### config.mk
export PLATFORM = ihp-sg13g2
export DESIGN_NAME = cache_mem_arbiter
export DESIGN_NICKNAME = d
export VERILOG_FILES = /design/src/rtl/cache_mem_arbiter.sv
export SDC_FILE = /design/constraint.sdc
export NUM_CORES = 1
export LEC_CHECK = 0
export BUFFER_PORTS_ARGS = -buffer_cell sg13g2_buf_2
export CORE_MARGIN = 20
export CORE_UTILIZATION = 55
export DETAILED_ROUTE_END_ITERATION = 10
export PLACE_DENSITY = 0.88
export SLEW_MARGIN = 20
export SYNTH_ARGS = -nofsm -noshare
export SYNTH_HDL_FRONTEND = slang
export SYNTH_SLANG_ARGS = --single-unit
### constraint.sdc
create_clock -name clock -period 3.4 [get_ports clock]
set_clock_uncertainty 0.05 [all_clocks]
set_input_delay 0.51 -clock clock [delete_from_list [all_inputs] [get_ports clock]]
set_output_delay 0.51 -clock clock [all_outputs]
set_load 0.05 [all_outputs]
### src/rtl/cache_mem_arbiter.sv
// rtl/cache_mem_arbiter.sv - round-robin arbiter sharing one main-memory block port between icache and dcache
module cache_mem_arbiter #(
   parameter int ADDR_W  = 6,
   parameter int BLOCK_W = 128
) (
   input  logic               clock,
   input  logic               reset,
   input  logic               i_mem_read,
   input  logic [ADDR_W-1:0]  i_mem_address,
   output logic [BLOCK_W-1:0] i_mem_readdata,
   output logic               i_mem_busywait,
   input  logic               d_mem_read,
   input  logic               d_mem_write,
   input  logic [ADDR_W-1:0]  d_mem_address,
   input  logic [BLOCK_W-1:0] d_mem_writedata,
   output logic [BLOCK_W-1:0] d_mem_readdata,
   output logic               d_mem_busywait,
   output logic               mem_read,
   output logic               mem_write,
   output logic [ADDR_W-1:0]  mem_address,
   output logic [BLOCK_W-1:0] mem_writedata,
   input  logic [BLOCK_W-1:0] mem_readdata,
   input  logic               mem_busywait
);

   typedef enum logic [2:0] {IDLE, SERVE_I, SERVE_D, DONE_I, DONE_D} state_t;

   state_t               state_q;
   logic                 started_q;
   logic                 last_grant_q;
   logic                 lat_write_q;
   logic [ADDR_W-1:0]    lat_addr_q;
   logic [BLOCK_W-1:0]   lat_wdata_q;
   logic [BLOCK_W-1:0]   rdata_i_q;
   logic [BLOCK_W-1:0]   rdata_d_q;
   logic                 mem_read_q;
   logic                 mem_write_q;
   logic                 d_req;
   logic                 grant_i;

   assign d_req   = d_mem_read | d_mem_write;
   // On a tie the master that did not win last time gets the port.
   assign grant_i = i_mem_read & (~d_req | last_grant_q);

   always_ff @(posedge clock) begin
      if (reset) begin
         state_q      <= IDLE;
         started_q    <= 1'b0;
         last_grant_q <= 1'b1;
         lat_write_q  <= 1'b0;
         lat_addr_q   <= '0;
         lat_wdata_q  <= '0;
         rdata_i_q    <= '0;
         rdata_d_q    <= '0;
         mem_read_q   <= 1'b0;
         mem_write_q  <= 1'b0;
      end else begin
         case (state_q)
            IDLE: begin
               started_q <= 1'b0;
               if (grant_i) begin
                  last_grant_q <= 1'b0;
                  lat_addr_q   <= i_mem_address;
                  lat_wdata_q  <= '0;
                  lat_write_q  <= 1'b0;
                  mem_read_q   <= 1'b1;
                  mem_write_q  <= 1'b0;
                  state_q      <= SERVE_I;
               end else if (d_req) begin
                  last_grant_q <= 1'b1;
                  lat_addr_q   <= d_mem_address;
                  lat_wdata_q  <= d_mem_writedata;
                  lat_write_q  <= d_mem_write;
                  mem_read_q   <= ~d_mem_write;
                  mem_write_q  <= d_mem_write;
                  state_q      <= SERVE_D;
               end
            end
            SERVE_I, SERVE_D: begin
               // A transaction only completes once memory has first signalled busy.
               if (!started_q) begin
                  if (mem_busywait) started_q <= 1'b1;
               end else if (!mem_busywait) begin
                  if (!lat_write_q) begin
                     if (state_q == SERVE_I) rdata_i_q <= mem_readdata;
                     else                    rdata_d_q <= mem_readdata;
                  end
                  mem_read_q  <= 1'b0;
                  mem_write_q <= 1'b0;
                  lat_addr_q  <= '0;
                  lat_wdata_q <= '0;
                  state_q     <= (state_q == SERVE_I) ? DONE_I : DONE_D;
               end
            end
            default: state_q <= IDLE;
         endcase
      end
   end

   assign mem_read       = mem_read_q;
   assign mem_write      = mem_write_q;
   assign mem_address    = lat_addr_q;
   assign mem_writedata  = lat_wdata_q;
   assign i_mem_readdata = rdata_i_q;
   assign d_mem_readdata = rdata_d_q;
   assign i_mem_busywait = i_mem_read & (state_q != DONE_I);
   assign d_mem_busywait = d_req & (state_q != DONE_D);

endmodule

-- Yosys cells after proc, flatten, opt, wreduce, memory -nomap -nowiden
Index checks and enable logic that the tools add are counted.
- bitwise gates (word level): 10
- multiplexer cells: 29
- reduce and logical (&&, ||, !) cells: 9
- equality and inequality tests: 7
- operator list (operator ; count):
    128-bit 2-to-1 mux ; 4
    128-bit one-hot mux with 2 select lines ; 1
    6-bit 2-to-1 mux ; 4
    3-bit 2-to-1 mux ; 5
    6-bit one-hot mux with 2 select lines ; 1
    1-bit 2-to-1 mux ; 10
    5-bit AND reduction ; 2
    3-bit != test (second input constant) ; 2
    1-bit one-hot mux with 2 select lines ; 3
    3-bit one-hot mux with 2 select lines ; 1
    1-bit inverter ; 5
    2-bit != test (second input constant) ; 2
    4-bit AND reduction ; 1
    2-bit nonzero test ; 2
    1-bit AND ; 3
    3-bit by 1-bit == test with 1-bit output (second input constant) ; 1
    3-bit by 2-bit == test with 1-bit output (second input constant) ; 1
    3-bit zero test ; 1
    3-bit by 2-bit != test with 1-bit output (second input constant) ; 1
    3-bit AND reduction ; 1
    1-bit bitwise OR ; 2
    2-bit AND reduction ; 1
    2-bit OR reduction ; 1
- output and inout bits: 394
- register bits: 398

-- Logic depth before layout (Yosys ltp)
Gate-level depths: netlist (run 1).
- depth in word-level cells: 6
- gate-level depth with buffers: 9
- gate-level depth less buffers: 4

-- Worst setup path after synthesis (run 1)
Ideal clock, no wire load.
- path kind: input -> register
- from: input port i_mem_read
- to: register lat_wdata_q[0], in the netlist mem_writedata[0]
- cell stages on the path: 9
- arrival time: 1.340 ns
- path buffers: 5
- path slack: 1.884 ns
- cell sequence: buf_8 or3_1 a22oi_1 buf_8 o21ai_1 buf_4 buf_16 buf_16 o21ai_1
- cells in the longest elaborated chain, start to end: 3
- RTL lines (what ; RTL line ; source):
    from (decl) ; 8 ; input logic i_mem_read,
    1-bit AND (*) ; 43 ; assign grant_i = i_mem_read & (~d_req | last_grant_q);
    3-bit != test (no line) / 128-bit 2-to-1 mux (equally long branches) ; n/a ;
    4-bit AND reduction (no line) / 128-bit one-hot mux with 2 select lines (equally long branches) ; n/a ;
    to (signal assigned) ; 72 ; lat_wdata_q <= d_mem_writedata;
    to (decl) ; 33 ; logic [BLOCK_W-1:0] lat_wdata_q;
Mark *: on every way between the ends. The rest lies on a longest branch, timed or not.
A chain may end at the register's enable or synchronous reset.

-- Worst setup path after layout (run 1)
- from: register state_q[0]
- to: register lat_wdata_q[70], in the netlist mem_writedata[70]
- cells in the longest elaborated chain, start to end: 4
- RTL lines (what ; RTL line ; source):
    from (decl) ; 28 ; state_t state_q;
    from (signal assigned) ; 92 ; state_q <= (state_q == SERVE_I) ? DONE_I : DONE_D;
    3-bit by 1-bit == test with 1-bit output / 3-bit by 2-bit == test with 1-bit output (equally long branches) ; 58 ; case (state_q)
    2-bit OR reduction ; 58 ;
    2-bit != test (no line) / 2-bit nonzero test (equally long branches) ; n/a ;
    4-bit AND reduction (no line) ; n/a ;
Parallel ways exist; a longest one is shown, timed or not.

==> results.md, run 1 <==
* Status: finished, final reports clean
* Hold-fix buffers at CTS at 0
* Fillers at around 2.2k
* Count of final setup violators at 0
* Mapped cell area at 31560 um^2
* Initial antenna violation count at 0
* Die width at about 280 um
* Area delta synth->final at 34.53%
* Global-route wire length before repair at around 130000 um
* Max transition margin at 76.72%
* Post-synthesis simple-gate area fraction at roughly 17%
* DRT Pass-1 Iters at 4
* CTS clock-pin slew for the worst setup and hold paths at ~30 ps
* CTS sink count at about 400
* Pleak at roughly 1200 nW
* Crit Path Class: register to register
* Share of the synthesized area in the top cell type at between 60% and 70%
* Well Taps at 0
* Final period util at between 50% and 60%
* WP data required at around 3600 ps
* Num ports at between 600 and 700
* F_max at around 500 MHz
* Source of the worst register-to-register timing path: state_q[0]
* Critical path startpoint: state_q[0]
* Post-CTS Setup Inserts at 0
* PwrDens at roughly 270 nW/um^2
* GRT Overall Usage at between 10% and 20%
* DIE HEIGHT at roughly 280 um
* Final worst setup slack at about 1400 ps
* Routed length per instance at ~30 um
* Port Buffers at 667
* Syn Area/Cell at roughly 18 um^2
* Crit path max fanout at 8
* Post-Synthesis Cells at ~1.8k
* Seq/Total Area, Yosys at between 60% and 70%
* Multi-input logic area at between 9000 and 10000 um^2
* Worst-margin pin slew at 583.6 ps
* Resized Gates After CTS at 0
* Final instance area at ~42000 um^2
* Compound-Gate Fraction of Synth Area at 11.96%
* Worst hold start: mem_writedata[54]
* Via density at around 5.4
* Post-DP HPWL at ~73000 um
* Largest area contributor in the netlist: dfrbpq_1
* Initial core utilization at a little under three fifths
* Dpl cell area at approximately 40000 um^2
* H-tree depth at 3
* Max-fanout violation count at 0
* Post-synthesis xor/xnor area fraction at less than 1%
* Data arrival, critical path at 2170 ps
* Rows at a little over 60
* Core area at around 56000 um^2
* Yosys warns at 1
* Post-route ant nets at 0
* Crit. End Element: register
* Seq cells post-synth at just under 400
* Worst-Skew Late Latency at approximately 320 ps
* Largest cells by area after synthesis: dfrbpq_1 62%, nand2_1 12%, a21oi_1 7.5%, o21ai_1 4.3%, nand2b_1 3.8%
* Pin count of the biggest net entering global routing at 9
* Clock Tree Root: buf_8
* Max-slew violations at 0
* Final TNS setup at 0 ps
* Die ar. at roughly 80000 um^2
* Worst Hold Class: register to register
* CTS tree: built
* Most common cell in the synthesized netlist: nand2_1
* First DRT Iteration DRCs at just over 1k
* Post-place setup slack at between 1000 and 1500 ps
* Startpoint Class: register
* Synth Flop Type: dfrbpq_1
* Reg area at 19500 um^2
* Num CTS Buffers at between 50 and 60
* Hold_ws at 245.3 ps
* Max Cap Viol at 0
* Drt total wl at ~90000 um
* Main combinational cell family by area after synthesis: simple AND/OR/NAND/NOR gates
* Worst IR Drop VDD at approximately 0.0072 V
* Final worst path period need at around 2000 ps
* Nets@finish at between 3k and 4k
* RePlAce Congestion at between 0.6 and 0.7
* Post-Route Utilization at between 70% and 80%
* Via count at 16.08k
* Ant. Diodes at 0
* Vias in the first global route at between 15k and 20k
* Synth cell types at 28
* Remaining DRCs at 0
* Commonest cells post-synth: 515 x nand2_1, 398 x dfrbpq_1, 262 x a21oi_1, 150 x o21ai_1, 144 x inv_1
* Post-synthesis mux area share at 0.3449%
* GRT Residual Overflow at 0
* Share of layout cells above drive strength 1 at 25.14%
* Max Root-Sink Buffers at 3
* RSZ-0062 raised after global routing: false
* Final hold vios at 0
-- path summary, 6_finish.rpt --
path / endpoint / slack (ps) / cells after the start
min reg2reg: mem_writedata[54] / 250 / 2
min: mem_writedata[54] / 250 / 2
max: mem_writedata[70] / 1370 / 9
max reg2reg: mem_writedata[70] / 1370 / 9
-- sequential cells by signal, indices dropped and copies added, names as in the netlist --
name            flops
lat_write_q         1
started_q           1
i_mem_readdata    128
mem_writedata     128
mem_write           1
mem_address         6
state_q             3
last_grant_q        1
d_mem_readdata    128
mem_read            1
-- where the power goes --
group | switching, mW | internal, mW
Combinational | 0.678 | 0.280
Clock | 1.36 | 2.57
Sequential | 0.0776 | 6.57
Total | 2.11 | 9.42
-- final cells by class --
cell class                 count  area share [%]
inverter                     145           1.863
sequential                   398           45.92
timing repair buffer         844           17.31
tie                          398           6.803
clock inverter                 1         0.01709
clock buffer                  65           6.482
multi-input combinational   1101           21.60
-- cells in the final DEF, fill, tap and decap left out --
cell	n
buf_2	671
nand2_1	515
dfrbpq_1	398
tiehi	398
a21oi_1	262
buf_1	172
o21ai_1	150
inv_1	144
nand2b_1	131
buf_16	56
nor2b_1	11
buf_8	9
nor2_1	6
mux2_1	6
nand3b_1	3
and2_1	2
a22oi_1	2
inv_2	2
or4_1	2
nor4_2	2
nor3_1	2
nor4_1	2
or3_1	1
xor2_1	1
a221oi_1	1
nor3_2	1
nand3_1	1
buf_4	1
-- worst max-delay path, stage by stage (launching register included) --
cell,delay [ps]
dfrbpq_1,270
buf_1,200
xor2_1,140
a22oi_1,90
o21ai_1,290
buf_1,230
buf_1,170
buf_1,160
buf_1,200
o21ai_1,100
-- per-layer routing --
metal,GRT usage [%],wire length (um),up-vias
Metal1,-,-,7905
Metal2,35.82,45320,7500
Metal3,22.66,40080,663
Metal4,0.5073,4327,8
Metal5,0.08855,168,-
-- kinds of logic (layout without fill, tap and decap cells) --
kind of cell,Yosys count,count (layout)
XOR/XNOR,1,1
flip-flops,398,398
AO/OA/AOI/OAI,415,415
buffers and inverters,272,1055
AND/OR/NAND/NOR,679,679
multiplexers,6,6
other,1,398
-- through the flow --
stage,power [mW],instances
final,11.54,2952
after global placement,7.589,2886
after global routing,11.76,2952
after floorplan,7.348,2169
after detailed placement,7.618,2886
after CTS,11.51,2952
No activity file was read; power rests on OpenSTA's default activity.
==> inputs of run 2 (changes only) <==
- CORE_UTILIZATION: 55 -> 51
- PLACE_DENSITY: 0.88 -> 0.82
- clock period: 3.4 -> 2.1 ns (I/O delays scaled with it)
==> run 2 against run 1 <==
Routed wire length fell by 5.2%. Critical path depth is 2 lower. Clock power is 61% higher. Sequential share of layout area fell by 0.22 points. Sequential cell count stayed put. Largest power group unchanged. Highest routed layer unchanged.
==> results.md, run 2 (synthesis gave the netlist of run 1 again) <==
* GRT Residual Overflow at 0 (unchanged)
* GRT Overall Usage at 12.91% (-1.5 points)
* Pleak at 1429 nW (+23%)
* R2R setup slack at 260 ps (-1120 ps)
* Dpl cell area at 39910 um^2 (+0.53%)
* Resized Gates After CTS at 0 (unchanged)
* Via density at 5.190 (-4.7%)
* Final Power at 18.64 mW (+62%)
* CTS sink count at 398 (unchanged)
* Crit path max fanout at 8 (unchanged)
* Multi-input logic area at 9174 um^2 (unchanged)
* WP data required at 2260 ps (-1290 ps)
* RePlAce Congestion at 0.6674 (+0.45%)
* Final hold vios at 0 (unchanged)
* Pint at 15.27 mW (+62%)
* Status: finished, final reports clean
* Final worst path period need at 1844 ps (-183.3 ps)
* CTS tree: built
* Commonest cells after routing, fill and taps aside: 688 x buf_2, 515 x nand2_1, 398 x dfrbpq_1, 398 x tiehi, 262 x a21oi_1
* CTS clock-pin slew for the worst setup and hold paths at 30 ps (about the same)
* Worst Reg-to-Reg Cells at 7 (-2)
* Metal3 WL at 39720 um (-0.90%)
* Core area at 60970 um^2 (+8.8%)
* Share of layout cells above drive strength 1 at 25.69% (+0.55 points)
* DRT Pass-1 Iters at 5 (+1)
* Routed length per instance at 28.70 um (-5.8%)
* F_max at 542.4 MHz (+9.9%)
* Die width at 288.8 um (+3.3%)
* Remaining DRCs at 0 (unchanged)
* RSZ-0062 raised after global routing: false
* Nets@finish at 3239 (+0.56%)
* Via count at 15.41k (-4.1%)
* Clock power frac at 34.0% (about the same)
* Source of the worst register-to-register timing path: state_q[1]
* Sw frac at 18.05% (-0.26 points)
* Post-route ant nets at 0 (unchanged)
* Post-CTS Setup Inserts at 0 (unchanged)
* Fillers at 2779 (+25%)
* Max Root-Sink Buffers at 3 (unchanged)
* Worst IR Drop VDD at 0.02047 V (+190%)
* Num CTS Buffers at 59 (unchanged)
* Max Cap Viol at 0 (unchanged)
* Worst Hold Class: input pin to register
* Initial core utilization at 51.77% (-4.6 points)
* Die ar. at 83390 um^2 (+6.7%)
* Initial antenna violation count at 0 (unchanged)
* Well Taps at 0 (unchanged)
* Crit Path Class: register to register
* Net Sw Power at 3.364 mW (+59%)
* Data arrival, critical path at 2000 ps (-170 ps)
* Most common cell after layout, fill and taps aside: buf_2
* Hold depth at 3 (+1)
* Vias in the first global route at 15.99k (-0.17%)
* Hold-critical path endpoint: mem_writedata[84]
* H-tree depth at 3 (unchanged)
* Hold_ws at 89.54 ps (-155.8 ps)
* Worst-Skew Late Latency at 330 ps (about the same)
* Global-route wire length before repair at 123400 um (-3.5%)
* Pin count of the biggest net entering global routing at 9 (unchanged)
* Startpoint Class: register
* Metal2 Wirelength at 42630 um (-5.9%)
* DIE HEIGHT at 288.8 um (+3.3%)
* Ant. Diodes at 0 (unchanged)
* Final period util at 87.80% (+28 points)
* Crit. End Element: register
* Max-fanout violation count at 0 (unchanged)
* Worst-margin pin slew at 598.6 ps (+14.93 ps)
* Final instance area at 42670 um^2 (+0.49%)
* Area delta synth->final at 35.19%
* Rows at 65 (+4.8%)
* Drt total wl at 85240 um (-5.2%)
* Count of final setup violators at 0 (unchanged)
* PwrDens at 436.8 nW/um^2 (+61%)
* Final worst setup slack at 256.3 ps (-1117 ps)
* Post-place setup slack at 281.5 ps (-959.0 ps)
* Reg power frac at 57.7% (about the same)
* Hold-fix buffers at CTS at 0 (unchanged)
* First DRT Iteration DRCs at 881 (-15%)
* Reg2reg end: mem_writedata[58]
* Max-slew violations at 0 (unchanged)
* Num ports at 668 (unchanged)
* Worst hold start: d_mem_writedata[84]
* Max transition margin at 76.13% (-0.60 points)
* Final TNS setup at 0 ps (unchanged)
* DR WL Metal4 at 2866 um (-34%)
* Clock Tree Root: buf_8
* Combinational share of power at 8.3% (about the same)
* Post-DP HPWL at 71450 um (-1.5%)
* Reg area at 19500 um^2 (unchanged)
* Port Buffers at 667 (unchanged)
-- run 2: cell types whose count changed in the layout (fill, tap and decap cells not counted) --
cell,delta
buf_2,+17
buf_1,-3
buf_4,+2
buf_8,+2
-- run 2: stage by stage --
stage	utilization, %	instances
floorplan	-	2169
global placement	65.45	2904
detailed placement	65.45	2904
CTS	69.98	2970
global route	69.98	2970
finish	69.98	2970
-- run 2: critical path: stages, from the launching register on --
cell and delay, ps:
dfrbpq_1 250, buf_2 150, xor2_1 120, a22oi_1 90, o21ai_1 490, buf_4 290
buf_1 180, o21ai_1 90
-- run 2: how the worst max path moves through the flow --
| stage | start | to | slack (ps) | depth (start not counted) |
|---|---|---|---|---|
| 2_1_floorplan | i_mem_read | mem_writedata[0] | 780 | 9 |
| 3_3_place_gp | i_mem_read | mem_writedata[58] | 310 | 7 |
| 3_5_place_dp | i_mem_read | mem_writedata[58] | 280 | 7 |
| 4_1_cts | state_q[1] | mem_writedata[58] | 280 | 7 |
| 5_1_grt | state_q[1] | mem_writedata[14] | 120 | 7 |
| 6_report | state_q[1] | mem_writedata[58] | 260 | 7 |
-- run 2: power groups by stage --
stage                     Combinational [mW]  Clock (mW)  Sequential [mW]
final                                   1.54        6.34             10.8
after global routing                    1.65        6.60             10.8
after CTS                               1.51        6.36             10.8
after detailed placement                1.51           0             10.8
after global placement                  1.48           0             10.8
after floorplan                        0.667           0             11.2
-- run 2: metal layers --
metal | track usage [%] | vias to the layer above | part of all wire [%]
Metal1 | - | 7931 | -
Metal2 | 30.34 | 7079 | 50
Metal5 | 0 | - | 0.021
Metal3 | 21.69 | 398 | 47
Metal4 | 0.5025 | 6 | 3.4
-- run 2: layout make-up --
class	count	area share [%]
Tie cell	398	6.770
Inverter	145	1.854
Clock buffer	65	6.451
Multi-Input combinational cell	1101	21.50
Clock inverter	1	0.01701
Sequential cell	398	45.69
Timing Repair Buffer	862	17.71
==> inputs of run 3 (changes only) <==
- CORE_UTILIZATION: 51 -> 40
- PLACE_DENSITY: 0.82 -> 0.67
==> run 3 against run 2 <==
Register-to-register slack better by 40 ps. Worst setup slack improved by 39 ps. Non-clock buffer count rose by 6.
==> results.md, run 3 (synthesis gave the netlist of run 1 again) <==
* Die ar. at 103000 um^2 (+23%)
* WP data required at 2210 ps (-50 ps)
* Remaining DRCs at 0 (unchanged)
* Hold-fix buffers at CTS at 0 (unchanged)
* Startpoint Class: register
* Pin count of the biggest net entering global routing at 9 (unchanged)
* Rows at 73 (+12%)
* Crit. End Element: register
* Pleak at 2405 nW (+68%)
* Max Root-Sink Buffers at 3 (unchanged)
* CTS clock-pin slew for the worst setup and hold paths at 20 ps (about the same)
* Worst hold start: d_mem_writedata[63]
* Sw frac at 18.06% (about the same)
* Port Buffers at 667 (unchanged)
* Worst-margin pin slew at 548.5 ps (-50.06 ps)
* First DRT Iteration DRCs at 590 (-33%)
* Ant. Diodes at 0 (unchanged)
* Max-slew violations at 0 (unchanged)
* Share of layout cells above drive strength 1 at 25.37% (-0.32 points)
* PwrDens at 444.4 nW/um^2 (+1.7%)
* Commonest cells after routing, fill and taps aside: 683 x buf_2, 515 x nand2_1, 398 x dfrbpq_1, 398 x tiehi, 262 x a21oi_1
* Final worst path period need at 1805 ps (-38.73 ps)
* Num CTS Buffers at 59 (unchanged)
* Final Power at 19.05 mW (+2.2%)
* R2R setup slack at 290 ps (+40 ps)
* Count of final setup violators at 0 (unchanged)
* RSZ-0062 raised after global routing: false
* Reg power frac at 56.5% (-1.2 points)
* Well Taps at 0 (unchanged)
* Initial core utilization at 40.81% (-11 points)
* Worst IR Drop VDD at 0.05558 V (+170%)
* Worst Hold Class: input pin to register
* Crit Path Class: register to register
* Resized Gates After CTS at 0 (unchanged)
* Net Sw Power at 3.441 mW (+2.3%)
* Clock Tree Root: buf_16
* Global-route wire length before repair at 122500 um (-0.77%)
* Final hold vios at 0 (unchanged)
* Most common cell after layout, fill and taps aside: buf_2
* Die width at 320.9 um (+11%)
* DRT Pass-1 Iters at 4 (-1)
* CTS sink count at 398 (unchanged)
* Clock power frac at 35.4% (+1.4 points)
* Post-Route Utilization at 55.42% (-15 points)
* GRT Overall Usage at 10.55% (-2.4 points)
* DIE HEIGHT at 320.9 um (+11%)
* Post-CTS Setup Inserts at 0 (unchanged)
* Worst-Skew Late Latency at 280 ps (-50 ps)
* Area delta synth->final at 35.82%
* Nets@finish at 3245 (+0.19%)
* Routed length per instance at 28.87 um (+0.60%)
* Source of the worst register-to-register timing path: state_q[1]
* Hold depth at 3 (unchanged)
* Via density at 4.994 (-3.8%)
* Num ports at 668 (unchanged)
* Placed Cells at 2910 (+0.21%)
* Via count at 14.86k (-3.6%)
* H-tree depth at 3 (unchanged)
* Data arrival, critical path at 1910 ps (-90 ps)
* Post-DP HPWL at 73290 um (+2.6%)
* Worst Reg-to-Reg Cells at 7 (unchanged)
* Final instance area at 42870 um^2 (+0.47%)
* Fin cells at 2976 (+0.20%)
* Max transition margin at 78.13% (+2.0 points)
* Crit path max fanout at 8 (unchanged)
* GRT Residual Overflow at 0 (unchanged)
* Drt total wl at 85930 um (+0.81%)
* Final TNS setup at 0 ps (unchanged)
* CTS tree: built
* RePlAce Congestion at 0.6493 (-2.7%)
* F_max at 554.0 MHz (+2.1%)
* Combinational share of power at 8.1% (-0.2 points)
* Hold-critical path endpoint: mem_writedata[63]
* Post-route ant nets at 0 (unchanged)
* Max Cap Viol at 0 (unchanged)
* Core area at 77350 um^2 (+27%)
* Status: finished, final reports clean
* Initial antenna violation count at 0 (unchanged)
* Max-fanout violation count at 0 (unchanged)
* Dpl cell area at 39910 um^2 (about the same)
* Final period util at 85.95% (-1.8 points)
* Reg2reg end: mem_writedata[7]
* Vias in the first global route at 15.87k (-0.73%)
* Pint at 15.61 mW (+2.2%)
[run 3: power by group through the flow]
stage,clock (mW),sequential [mW],combinational [mW]
after global placement,0,10.8,1.50
after CTS,6.81,10.8,1.52
after global routing,7.08,10.8,1.65
final,6.75,10.8,1.54
after floorplan,0,11.2,0.667
after detailed placement,0,10.8,1.52
[run 3: layer usage]
layer	wire length, um	GRT usage (%)	up-vias
Metal1	-	-	7958
Metal2	41370	23.38	6711
Metal5	0	0	-
Metal4	1344	0.09563	0
Metal3	43210	19.07	193
[run 3: worst max-delay path: stages (launching register included)]
cell and delay [ps]:
dfrbpq_1 260, buf_2 150, xor2_1 120, a22oi_1 90, o21ai_1 450, buf_2 250, buf_1 200, o21ai_1 100
[run 3: cell type report]
class / instances / area, um^2
inverter: 145 / 791.1
sequential: 398 / 19500
timing repair buffer: 868 / 7562
clock buffer: 65 / 2948
clock inverter: 1 / 7.258
fill: 4252 / 34480
multi-input combinational: 1101 / 9174
tie: 398 / 2889
[run 3: worst max path at each step]
stage,from,end,slack [ps],cells after the start
after floorplan,i_mem_read,mem_writedata[0],780,9
after global placement,i_mem_read,mem_writedata[109],300,7
after detailed placement,i_mem_read,mem_writedata[97],270,7
after CTS,state_q[1],mem_writedata[97],260,7
after global routing,state_q[1],mem_writedata[97],110,7
final,state_q[1],mem_writedata[7],290,7
[run 3: stage by stage]
step / hold WS, ps / worst slack, ps
floorplan: 232.7 / 778.5
global placement: 236.1 / 302.1
detailed placement: 238.2 / 270.5
CTS: 86.48 / 262.2
global route: 92.39 / 106.1
finish: 138.3 / 295.0
